[src/rtl/cordic_vector.sv]
`timescale 1ns/1ps
// -----------------------------------------------------------------------------
// cordic_vector
// Iterative CORDIC vectoring unit. Converts a signed Cartesian pair (X, Y) into
// a full-circle phase atan2(Y, X) (2^16 = 360 degrees) and a gain-compensated
// magnitude sqrt(X^2 + Y^2). One micro-rotation is performed per clock.
//
// Ports:
//   Clk_i    in   1  clock
//   RstN_i   in   1  asynchronous active-low reset
//   X_i      in  16  signed X component
//   Y_i      in  16  signed Y component
//   Start_i  in   1  conversion request, sampled only while idle
//   Angle_o  out 16  unsigned phase, held until the next completion
//   Mag_o    out 16  unsigned magnitude, held until the next completion
//   Done_o   out  1  one-cycle pulse, results valid in that cycle
//   Busy_o   out  1  high while a conversion is in progress
// -----------------------------------------------------------------------------
module cordic_vector #(
  parameter int Iterations = 16
) (
  input  logic               Clk_i,
  input  logic               RstN_i,
  input  logic signed [15:0] X_i,
  input  logic signed [15:0] Y_i,
  input  logic               Start_i,
  output logic        [15:0] Angle_o,
  output logic        [15:0] Mag_o,
  output logic               Done_o,
  output logic               Busy_o
);

  typedef enum logic [1:0] {
    IDLE  = 2'd0,
    ITER  = 2'd1,
    SCALE = 2'd2
  } state_e;

  localparam logic [3:0] LAST_ITER = 4'(Iterations - 1);

  state_e             state_q, state_d;
  logic        [3:0]  cnt_q, cnt_d;
  logic        [15:0] angle_q, angle_d;
  logic        [15:0] mag_q, mag_d;
  logic               done_q, done_d;
  logic               zero_q, zero_d;

  // Datapath registers carry no reset: they are always loaded at acceptance
  // before being used, and the outputs are held in separate reset registers.
  logic signed [17:0] x_q, x_d;
  logic signed [17:0] y_q, y_d;
  logic        [15:0] z_q, z_d;

  logic signed [17:0] x_ext, y_ext;
  logic signed [17:0] x_sh, y_sh;

  // atan(2^-i) in the 16-bit full-circle phase format.
  function automatic logic [15:0] atan_lut(input logic [3:0] idx);
    case (idx)
      4'd0:    atan_lut = 16'd8192;
      4'd1:    atan_lut = 16'd4836;
      4'd2:    atan_lut = 16'd2555;
      4'd3:    atan_lut = 16'd1297;
      4'd4:    atan_lut = 16'd651;
      4'd5:    atan_lut = 16'd326;
      4'd6:    atan_lut = 16'd163;
      4'd7:    atan_lut = 16'd81;
      4'd8:    atan_lut = 16'd41;
      4'd9:    atan_lut = 16'd20;
      4'd10:   atan_lut = 16'd10;
      4'd11:   atan_lut = 16'd5;
      4'd12:   atan_lut = 16'd3;
      4'd13:   atan_lut = 16'd1;
      4'd14:   atan_lut = 16'd1;
      default: atan_lut = 16'd0;
    endcase
  endfunction

  // Removes the CORDIC gain: (x * 0.60725 in Q1.15) >> 15, truncated and
  // clamped into the unsigned 16-bit output range.
  function automatic logic [15:0] scale_mag(input logic signed [17:0] x);
    logic signed [33:0] prod;
    logic signed [33:0] shifted;
    prod    = 34'(x) * 34'sd19898;
    shifted = prod >>> 15;
    if (shifted < 34'sd0)
      scale_mag = 16'd0;
    else if (shifted > 34'sd65535)
      scale_mag = 16'hFFFF;
    else
      scale_mag = shifted[15:0];
  endfunction

  always_ff @(posedge Clk_i or negedge RstN_i) begin
    if (!RstN_i) begin
      state_q <= IDLE;
      cnt_q   <= 4'd0;
      angle_q <= 16'd0;
      mag_q   <= 16'd0;
      done_q  <= 1'b0;
      zero_q  <= 1'b0;
    end else begin
      state_q <= state_d;
      cnt_q   <= cnt_d;
      angle_q <= angle_d;
      mag_q   <= mag_d;
      done_q  <= done_d;
      zero_q  <= zero_d;
    end
  end

  always_ff @(posedge Clk_i) begin
    x_q <= x_d;
    y_q <= y_d;
    z_q <= z_d;
  end

  always_comb begin
    state_d = state_q;
    cnt_d   = cnt_q;
    angle_d = angle_q;
    mag_d   = mag_q;
    done_d  = 1'b0;
    zero_d  = zero_q;
    x_d     = x_q;
    y_d     = y_q;
    z_d     = z_q;
    x_ext   = {{2{X_i[15]}}, X_i};
    y_ext   = {{2{Y_i[15]}}, Y_i};
    x_sh    = x_q >>> cnt_q;
    y_sh    = y_q >>> cnt_q;

    case (state_q)
      IDLE: begin
        if (Start_i) begin
          // Fold the left half-plane onto the right by a 180 degree rotation
          // so the micro-rotations only need to cover +-90 degrees.
          if (X_i[15]) begin
            x_d = -x_ext;
            y_d = -y_ext;
            z_d = 16'h8000;
          end else begin
            x_d = x_ext;
            y_d = y_ext;
            z_d = 16'h0000;
          end
          zero_d  = (X_i == 16'sd0) && (Y_i == 16'sd0);
          cnt_d   = 4'd0;
          state_d = ITER;
        end
      end

      ITER: begin
        // Rotate towards y = 0, accumulating the applied angle in z.
        if (!y_q[17]) begin
          x_d = x_q + y_sh;
          y_d = y_q - x_sh;
          z_d = z_q + atan_lut(cnt_q);
        end else begin
          x_d = x_q - y_sh;
          y_d = y_q + x_sh;
          z_d = z_q - atan_lut(cnt_q);
        end
        if (cnt_q == LAST_ITER) begin
          cnt_d   = 4'd0;
          state_d = SCALE;
        end else begin
          cnt_d = cnt_q + 4'd1;
        end
      end

      SCALE: begin
        // A zero vector has no defined phase; report 0/0 instead of the
        // arbitrary angle the iterations would accumulate.
        angle_d = zero_q ? 16'd0 : z_q;
        mag_d   = zero_q ? 16'd0 : scale_mag(x_q);
        done_d  = 1'b1;
        state_d = IDLE;
      end

      default: begin
        state_d = IDLE;
      end
    endcase
  end

  assign Angle_o = angle_q;
  assign Mag_o   = mag_q;
  assign Done_o  = done_q;
  assign Busy_o  = (state_q != IDLE);

endmodule
[config.mk]
export PLATFORM = asap7
export DESIGN_NAME = cordic_vector
export DESIGN_NICKNAME = d
export VERILOG_FILES = /design/src/rtl/cordic_vector.sv
export SDC_FILE = /design/constraint.sdc
export NUM_CORES = 1
export LEC_CHECK = 0
export BUFFER_PORTS_ARGS = -buffer_cell BUFx4_ASAP7_75t_R
export CAP_MARGIN = 20
export CORE_MARGIN = 0.5
export CORE_UTILIZATION = 50
export CORNER = TC
export DETAILED_ROUTE_END_ITERATION = 8
export GPL_ROUTABILITY_DRIVEN = 1
export MAX_ROUTING_LAYER = M5
export PLACE_DENSITY_LB_ADDON = 0.2
export SLEW_MARGIN = 40
export SYNTH_ARGS = -nofsm -noshare
export SYNTH_HDL_FRONTEND = slang
export SYNTH_SLANG_ARGS = --single-unit
export TNS_END_PERCENT = 20
[constraint.sdc]
# times in ps, capacitances in fF
create_clock -name Clk_i -period 1055 [get_ports Clk_i]
set_clock_uncertainty 5 [all_clocks]
set_input_delay 105.5 -clock Clk_i [delete_from_list [all_inputs] [get_ports Clk_i]]
set_output_delay 105.5 -clock Clk_i [all_outputs]
set_load 10 [all_outputs]
==> results of run 1 <==
[critical path, cell delays in order (launching register included)]
cell and delay (ps):
DFFHQNx1 109, INVx1 67, AND2x2 41, XNOR2x2 30, XNOR2x2 36, FAx1 55
XOR2x2 45, FAx1 36, INVx1 17, FAx1 70, INVx1 25, NAND2x1 13
MAJx2 31, MAJx2 28, AND2x2 24, OR3x1 33, OAI21x1 10, AO211x2 36
AO31x2 27, AO31x2 34, AOI21x1 19, OA21x2 29, OA21x2 55, NOR2x1 28
AO221x1 28
[sequential cells by signal, indices dropped and copies added (netlist names)]
register  count
z_q          16
y_q          18
Done_o        1
x_q          18
zero_q        1
cnt_q         4
Angle_o      16
state_q       2
Mag_o        16
[worst paths after layout]
check	end	cells past startpoint	slack [ps]	start
hold / removal	z_q[3]$_SDFFCE_PN0P_	1	48	z_q[3]$_SDFFCE_PN0P_
max in group asynchronous	cnt_q[2]$_DFFE_PN0P_	1	959	RstN_i
hold reg to reg	z_q[3]$_SDFFCE_PN0P_	1	48	z_q[3]$_SDFFCE_PN0P_
setup / recovery	Mag_o[9]$_DFFE_PN0P_	24	99	x_q[5]$_DFFE_PP_
min in group asynchronous	Mag_o[12]$_DFFE_PN0P_	1	54	RstN_i
setup reg to reg	Mag_o[9]$_DFFE_PN0P_	24	99	x_q[5]$_DFFE_PP_
[cells by family after synthesis]
family | share of synthesized area (%)
simple gates | 23.3
other cells | 0.0171
compound gates | 31.3
fa+ha+maj | 10.7
xor+xnor | 13.9
flops | 11.8
buf+inv | 8.94
[cells in the mapped netlist, drive strengths merged]
cell	n	share of area (%)
OA33	2	0.11
AO22	12	0.62
AO32	22	1.0
OR3	86	2.9
OR5	8	0.36
NOR3	12	0.75
OR2	60	2.1
OA211	89	4.1
AND3	80	2.7
OAI22	9	0.51
BUF	152	4.7
AOI221	16	1.3
OR4	18	0.72
OA222	4	0.27
AOI21	54	2.5
NAND3	12	0.75
OA21	90	3.6
XNOR2	166	10
NOR2	84	2.9
AOI211	20	1.4
XOR2	56	3.5
OA31	13	1.1
FA	108	8.6
AO222	9	0.62
OA22	8	0.46
OAI21	68	3.1
INV	244	4.2
OA221	2	0.18
AND5	5	0.30
DFFHQN	52	5.9
MAJ	40	2.1
AND4	25	1.0
NAND2	142	4.9
AO21	161	5.5
AO221	33	1.9
AOI22	14	0.80
AND2	116	4.0
DFFASRHQN	40	5.9
AO211	7	0.64
AO31	19	1.7
TIEHI	1	0.017
[layout make-up]
cell class	instances	area, µm²
clock buffer	10	1.75
clock inverter	6	0.656
fill	2691	241
inverter	244	10.8
multi-input combinational	1670	203
sequential	92	30.3
tap	166	4.84
tie	40	1.75
timing repair buffer	112	11.6
[metrics by stage]
stage	cells	setup slack, ps	hold WS (ps)	utilization [%]	cell area, µm²
2_1_floorplan	2198	159	46.4	-	258
3_3_place_gp	2316	118	47.7	51.6	261
3_5_place_dp	2320	103	47.5	51.7	262
4_1_cts	2336	105	48.0	52.2	264
5_1_grt	2340	63.7	50.1	52.3	264
6_report	2340	99.2	47.9	52.3	264
[routing by layer]
layer | part of all wire, % | vias up | track usage (%)
M2 | 37 | 11200 | 29.4
M1 | - | 7236 | -
M6 | 0 | 0 | -
M5 | 2.0 | 0 | 2.26
M3 | 53 | 1036 | 27.8
M7 | 0 | - | -
M4 | 7.5 | 78 | 2.06
==> impl_metrics.json, run 1 <==
{
  "first_iter_violations": 581,
  "num_rows": 83,
  "drt-wirelength-per-cell_um": 2.51,
  "grt_usage_pct": 16.6,
  "drc": 0,
  "cts_tree": "built",
  "run_status": "completed",
  "wl_m3_um": 3120,
  "clk_pin_slew_ps": 20,
  "critical_path.startpoint_type": "register",
  "port_buffers": 68,
  "ys_types": 54,
  "ys_seq_elements": 92,
  "arrival_ps": 993,
  "drtPass1Iterations": 4,
  "root_buffer": "BUFx8",
  "area_delta_synth_final_pct": 3.30,
  "clkSinkCount": 92,
  "maxSlewViolCount": 0,
  "grt_pass1_vias": 17700,
  "fmax_ghz": 1.05,
  "via_per_inst": 8.34,
  "end_kind": "register",
  "setup_tns_ps": 0,
  "grt_max_degree": 100,
  "path_class": "reg2reg",
  "dieArea_um2": 558,
  "hp-class": "reg2reg",
  "critPathRequiredTime_ps": 1092,
  "htree_levels": 3,
  "syn_area_um2": 256,
  "maxCapViolations": 0,
  "wl_um": 5880,
  "ant_nets": 0,
  "cp_max_fo": 15,
  "slew_headroom_pct": 42.3,
  "syn_area_per_cell_um2": 0.119,
  "clock_path_buffers": 2,
  "wl_m4_um": 442,
  "die_w_um": 23.6,
  "synth_seq_area_share_pct": 11.8,
  "hold_buffers": 0,
  "post-route-min-period_ps": 956,
  "cts-resized-gates": 0,
  "drive_gt1_share_pct": 37.7,
  "yosysWarnings": 1,
  "start_util_pct": 50.6,
  "post-route-period-util_pct": 90.6,
  "hpwl_um": 4620,
  "final_common_cell": "INVx1",
  "post-cts-setup-buffers": 0,
  "ioPinCount": 69,
  "gr-total-overflow": 0,
  "m2_length_um": 2200,
  "hold_viol_final": 0,
  "via_count": 19500,
  "die_h_um": 23.6,
  "rsz0062_at_grt": "no",
  "setup_viol": 0,
  "nNetsFinal": 2312,
  "tightest_slew_ps": 185,
  "antenna-diode-count": 0,
  "mostFrequentLayoutCells": "INVx1 (236), XNOR2x2 (164), AO21x1 (161), NAND2x1 (142), AND2x2 (114)",
  "core_area_um2": 506,
  "clk_latency_ps": 63,
  "place.gp.congestion": 0.685,
  "grt_pass1_wl_um": 9200,
  "numCtsBuffers": 9,
  "synth_cells": 2159
}
Power of run 1 is not shown: default switching activity piles up to over one toggle a cycle in this logic, so the estimate is an artifact.
==> run 2: changes to the inputs <==
CORE_MARGIN = 1   (was 0.5)
clock period = 1030 ps   (was 1055 ps; I/O delays follow)
==> impl_metrics.json, run 2 (same netlist as run 1, synthesis figures left out) <==
{
  "ant_nets": 0,
  "setup_viol": 0,
  "setup_tns_ps": 0,
  "ioPinCount": 69,
  "gr-total-overflow": 0,
  "clk_latency_ps": 64,
  "drc": 0,
  "fmax_ghz": 1.04,
  "wl_m3_um": 3110,
  "root_buffer": "BUFx8",
  "final_common_cell": "INVx1",
  "arrival_ps": 1003,
  "grt_pass1_wl_um": 9140,
  "critPathRequiredTime_ps": 1070,
  "cts-resized-gates": 0,
  "critPathSlowestCell": "DFFHQNx1",
  "wl_um": 5910,
  "cp_max_fo": 15,
  "port_buffers": 68,
  "clk_pin_slew_ps": 22,
  "area_delta_synth_final_pct": 3.60,
  "r2r_start": "x_q[5]$_DFFE_PP_",
  "post-route-min-period_ps": 963,
  "cp_slowest_stage_delay_ps": 108,
  "slew_headroom_pct": 41.5,
  "post-cts-setup-buffers": 0,
  "grt_pass1_vias": 17500,
  "maxCapViolations": 0,
  "numCtsBuffers": 9,
  "grt_max_degree": 100,
  "drt-wirelength-per-cell_um": 2.53,
  "nNetsFinal": 2312,
  "run_status": "completed",
  "post-route-period-util_pct": 93.5,
  "antenna-diode-count": 0,
  "num-fill-cells": 2752,
  "die_h_um": 24.6,
  "mostFrequentLayoutCells": "INVx1 (236), XNOR2x2 (164), AO21x1 (161), NAND2x1 (142), AND2x2 (114)",
  "reg_top3": "x_q (18), y_q (18)",
  "hpwl_um": 4620,
  "htree_levels": 3,
  "dpl_cell_area_um2": 261,
  "start_util_pct": 50.6,
  "core_area_um2": 506,
  "rsz0062_at_grt": "no",
  "num_rows": 83,
  "clkSinkCount": 92,
  "place.gp.congestion": 0.665,
  "maxSlewViolCount": 0,
  "m2_length_um": 2240,
  "tightest_slew_ps": 187,
  "drive_gt1_share_pct": 37.7,
  "via_count": 19600,
  "dieArea_um2": 607,
  "first_iter_violations": 594,
  "placedCellCount": 2320,
  "wl_m4_um": 456,
  "path_class": "reg2reg",
  "fin_area_um2": 265,
  "grt_usage_pct": 15.0,
  "min_from": "z_q[1]$_SDFFCE_PN0P_",
  "hold_viol_final": 0,
  "crit_chain": "INVx1, AND2x2, XNOR2x2, XNOR2x2, FAx1, XOR2x2, FAx1, INVx1, FAx1, INVx1, NAND2x1, MAJx2, MAJx2, AND2x2, OR3x1, OAI21x1, AO211x2, AO31x2, AO31x2, AOI21x1, OA21x2, OA21x2, NOR2x1, AO221x1",
  "end_kind": "register",
  "clock_path_buffers": 2,
  "drtPass1Iterations": 4,
  "critical_path.startpoint_type": "register",
  "die_w_um": 24.6,
  "cts_tree": "built",
  "hp-class": "reg2reg",
  "fin_cells": 2340,
  "cp-startpoint": "x_q[5]$_DFFE_PP_",
  "via_per_inst": 8.37,
  "hold_buffers": 0
}
==> run 2: cell count changes in the layout (fill, tap and decap cells not counted), sizes merged <==
cell,change
CKINVDC,+3
BUF,-1
INV,-2
==> run 2: path summary, 6_finish.rpt <==
| kind | cells past startpoint | slack [ps] | end |
|---|---|---|---|
| min reg2reg | 1 | 48 | z_q[1]$_SDFFCE_PN0P_ |
| max reg2reg | 24 | 67 | Mag_o[11]$_DFFE_PN0P_ |
| max in group asynchronous | 1 | 937 | cnt_q[0]$_DFFE_PN0P_ |
| min | 1 | 48 | z_q[1]$_SDFFCE_PN0P_ |
| min in group asynchronous | 1 | 49 | Mag_o[14]$_DFFE_PN0P_ |
| max | 24 | 67 | Mag_o[11]$_DFFE_PN0P_ |
==> run 2: worst max-delay path, delay by kind of cell (launching register included) <==
kind,cells,cell delay [ps]
fa+ha+maj,5,223
simple gates,5,141
flops,1,108
buf+inv,3,110
xor+xnor,3,112
compound gates,8,239
==> run 2: final cells by class <==
class / instances / area, µm² / share of cell area [%]
clock buffers: 9 / 1.57 / 0.594
flip-flops and latches: 92 / 30.3 / 11.4
tie cells: 40 / 1.75 / 0.660
repair buffers: 112 / 11.6 / 4.39
well taps: 166 / 4.84 / 1.82
multi-input cells: 1670 / 203 / 76.4
inverters: 244 / 10.8 / 4.07
clock inverters: 7 / 1.53 / 0.577
==> run 2: per-layer routing <==
| layer | track usage (%) | part of all wire [%] | vias up |
|---|---|---|---|
| M2 | 26.6 | 38 | 11200 |
| M7 | - | 0 | - |
| M6 | - | 0 | 0 |
| M5 | 1.72 | 1.7 | 0 |
| M3 | 25.0 | 53 | 1049 |
| M1 | - | - | 7239 |
| M4 | 2.14 | 7.7 | 83 |
==> run 2: through the flow <==
step	hold WS (ps)	setup WS [ps]	util, %
after CTS	48.3	71.9	52.3
after global routing	47.0	27.6	52.4
after floorplan	46.4	134	-
after global placement	47.7	95.5	51.6
after detailed placement	47.7	70.4	51.7
final	48.1	66.8	52.4
Power of run 2 is left out for the same reason.
==> run 3: changes to the inputs <==
ABC_AREA = 1   (was unset)
CORE_MARGIN = 2.5   (was 1)
==> impl_metrics.json, run 3 <==
{
  "final_common_cell": "INVx1",
  "via_per_inst": 7.29,
  "post-route-min-period_ps": 888,
  "yosysMostFrequentCell": "INVx1",
  "setup_ws_ps": 142,
  "gr-total-overflow": 0,
  "num_rows": 81,
  "hpwl_um": 4350,
  "drive_gt1_share_pct": 20.9,
  "mostFrequentLayoutCells": "INVx1 (407), NOR2x1 (255), NAND2x1 (246), OAI21x1 (184), AOI21x1 (164)",
  "drtPass1Iterations": 4,
  "arrival_ps": 926,
  "drt-wirelength-per-cell_um": 2.16,
  "die_h_um": 27.1,
  "hold_viol_final": 0,
  "clk_latency_ps": 61,
  "setup_tns_ps": 0,
  "hold_buffers": 0,
  "fin_cells": 2463,
  "async_reset_ff_share_pct": 43.5,
  "run_status": "completed",
  "grt_pass1_wl_um": 8400,
  "cts-resized-gates": 0,
  "synth.area.top_cells": "NOR2x1 (9.1%), FAx1 (9.0%), NAND2x1 (8.8%)",
  "dpl_worst_slack_ps": 135,
  "ant_nets": 0,
  "hp-class": "reg2reg",
  "htree_levels": 3,
  "fmax_ghz": 1.13,
  "cp_max_fo": 16,
  "synth_cells": 2263,
  "end_kind": "register",
  "numCtsBuffers": 9,
  "ys_types": 47,
  "post-cts-setup-buffers": 0,
  "ioPinCount": 69,
  "core_area_um2": 483,
  "syn_area_um2": 245,
  "reg2regPathDepth": 22,
  "rsz0062_at_grt": "no",
  "clkSinkCount": 92,
  "synth_top_area_share_pct": 9.10,
  "ys_seq_elements": 92,
  "cts_tree": "built",
  "wl_um": 5330,
  "die_w_um": 27.1,
  "yosysWarnings": 1,
  "path_class": "reg2reg",
  "grt_pass1_vias": 16700,
  "r2r_start": "x_q[5]$_DFFE_PP_",
  "synthTopCellsByCount": "INVx1 (408), NOR2x1 (255), NAND2x1 (246)",
  "first_iter_violations": 425,
  "tightest_slew_ps": 178,
  "grt_max_degree": 49,
  "antenna-diode-count": 0,
  "critical_path.startpoint_type": "register",
  "start_util_pct": 50.7,
  "maxCapViolations": 0,
  "hold-worst-slack_ps": 46.1,
  "min_from": "z_q[3]$_SDFFCE_PN0P_",
  "synth_area_leader_cell": "NOR2x1",
  "via_count": 18000,
  "nNetsFinal": 2440,
  "placedCellCount": 2442,
  "synth_seq_area_share_pct": 12.4,
  "post-route-period-util_pct": 86.2,
  "dieArea_um2": 736,
  "reg_top3": "x_q (18), y_q (18)",
  "clk_pin_slew_ps": 20,
  "maxSlewViolCount": 0,
  "drc": 0,
  "critPathRequiredTime_ps": 1067,
  "area_delta_synth_final_pct": 3.81,
  "syn_area_per_cell_um2": 0.108,
  "whs_path_depth": 1,
  "r2r_slack_ps": 142,
  "slew_headroom_pct": 44.3,
  "grt_usage_pct": 11.4,
  "r2r-end": "Mag_o[1]$_DFFE_PN0P_",
  "hold_end": "z_q[3]$_SDFFCE_PN0P_",
  "clock_path_buffers": 2,
  "root_buffer": "BUFx8",
  "place.gp.congestion": 0.655,
  "setup_viol": 0,
  "port_buffers": 68,
  "synth-main-ff-cell": "DFFHQNx1"
}
run 3: worst max-delay path by stage:
stage / depth (start not counted) / startpoint / end / slack (ps)
floorplan: 25 / x_q[5]$_DFFE_PP_ / Mag_o[5]$_DFFE_PN0P_ / 230
global placement: 22 / x_q[10]$_DFFE_PP_ / Mag_o[15]$_DFFE_PN0P_ / 149
detailed placement: 22 / x_q[5]$_DFFE_PP_ / Mag_o[11]$_DFFE_PN0P_ / 135
CTS: 22 / x_q[5]$_DFFE_PP_ / Mag_o[1]$_DFFE_PN0P_ / 136
global route: 22 / x_q[5]$_DFFE_PP_ / Mag_o[7]$_DFFE_PN0P_ / 96
finish: 22 / x_q[5]$_DFFE_PP_ / Mag_o[1]$_DFFE_PN0P_ / 142
run 3: per-layer routing:
| layer | vias up | global-route usage (%) | routed length [µm] |
|---|---|---|---|
| M2 | 10200 | 19.6 | 2040 |
| M1 | 6949 | - | - |
| M5 | 0 | 1.98 | 156 |
| M4 | 83 | 1.49 | 366 |
| M3 | 753 | 18.8 | 2760 |
| M7 | - | - | 0 |
| M6 | 0 | - | 0 |
run 3: stage by stage:
| stage | util [%] | cell area, µm² |
|---|---|---|
| finish | 52.7 | 254 |
| global route | 52.7 | 254 |
| CTS | 52.5 | 253 |
| detailed placement | 51.9 | 251 |
| global placement | 51.8 | 250 |
| floorplan | - | 247 |
run 3: cell families (layout without fill, tap and decap cells):
logic type	after synthesis	count (layout)	synth area share (%)
AO/OA/AOI/OAI	639	639	28.9
XOR/XNOR	150	150	9.83
adder cells (fa/ha/maj)	114	114	9.32
buffers and inverters	528	527	11.6
flip-flops	92	92	12.4
other	1	40	0.0179
AND/OR/NAND/NOR	739	739	28.0
run 3: worst max-delay path, cell delays in order, from the launching register on:
cell and delay, ps:
DFFHQNx1 105, XOR2x2 53, INVx1 14, OA21x2 29
XOR2x2 36, FAx1 58, FAx1 52, INVx1 22
FAx1 42, INVx1 19, FAx1 101, NAND2x1 34
OA21x2 27, OA211x2 26, INVx1 10, AOI21x1 19
AOI21x1 17, OAI21x1 26, AOI21x1 19, OAI21x1 18
AO21x1 86, OAI21x1 26, NAND2x1 16
run 3: area by class of cell:
type	count	area (µm²)
fill	2716	229
multi-input combinational	1642	186
sequential	92	30.3
inverter	418	18.5
timing repair buffer	94	9.94
tap	162	4.72
clock buffer	10	1.78
tie	40	1.75
clock inverter	5	0.948
Power of run 3 is left out for the same reason.
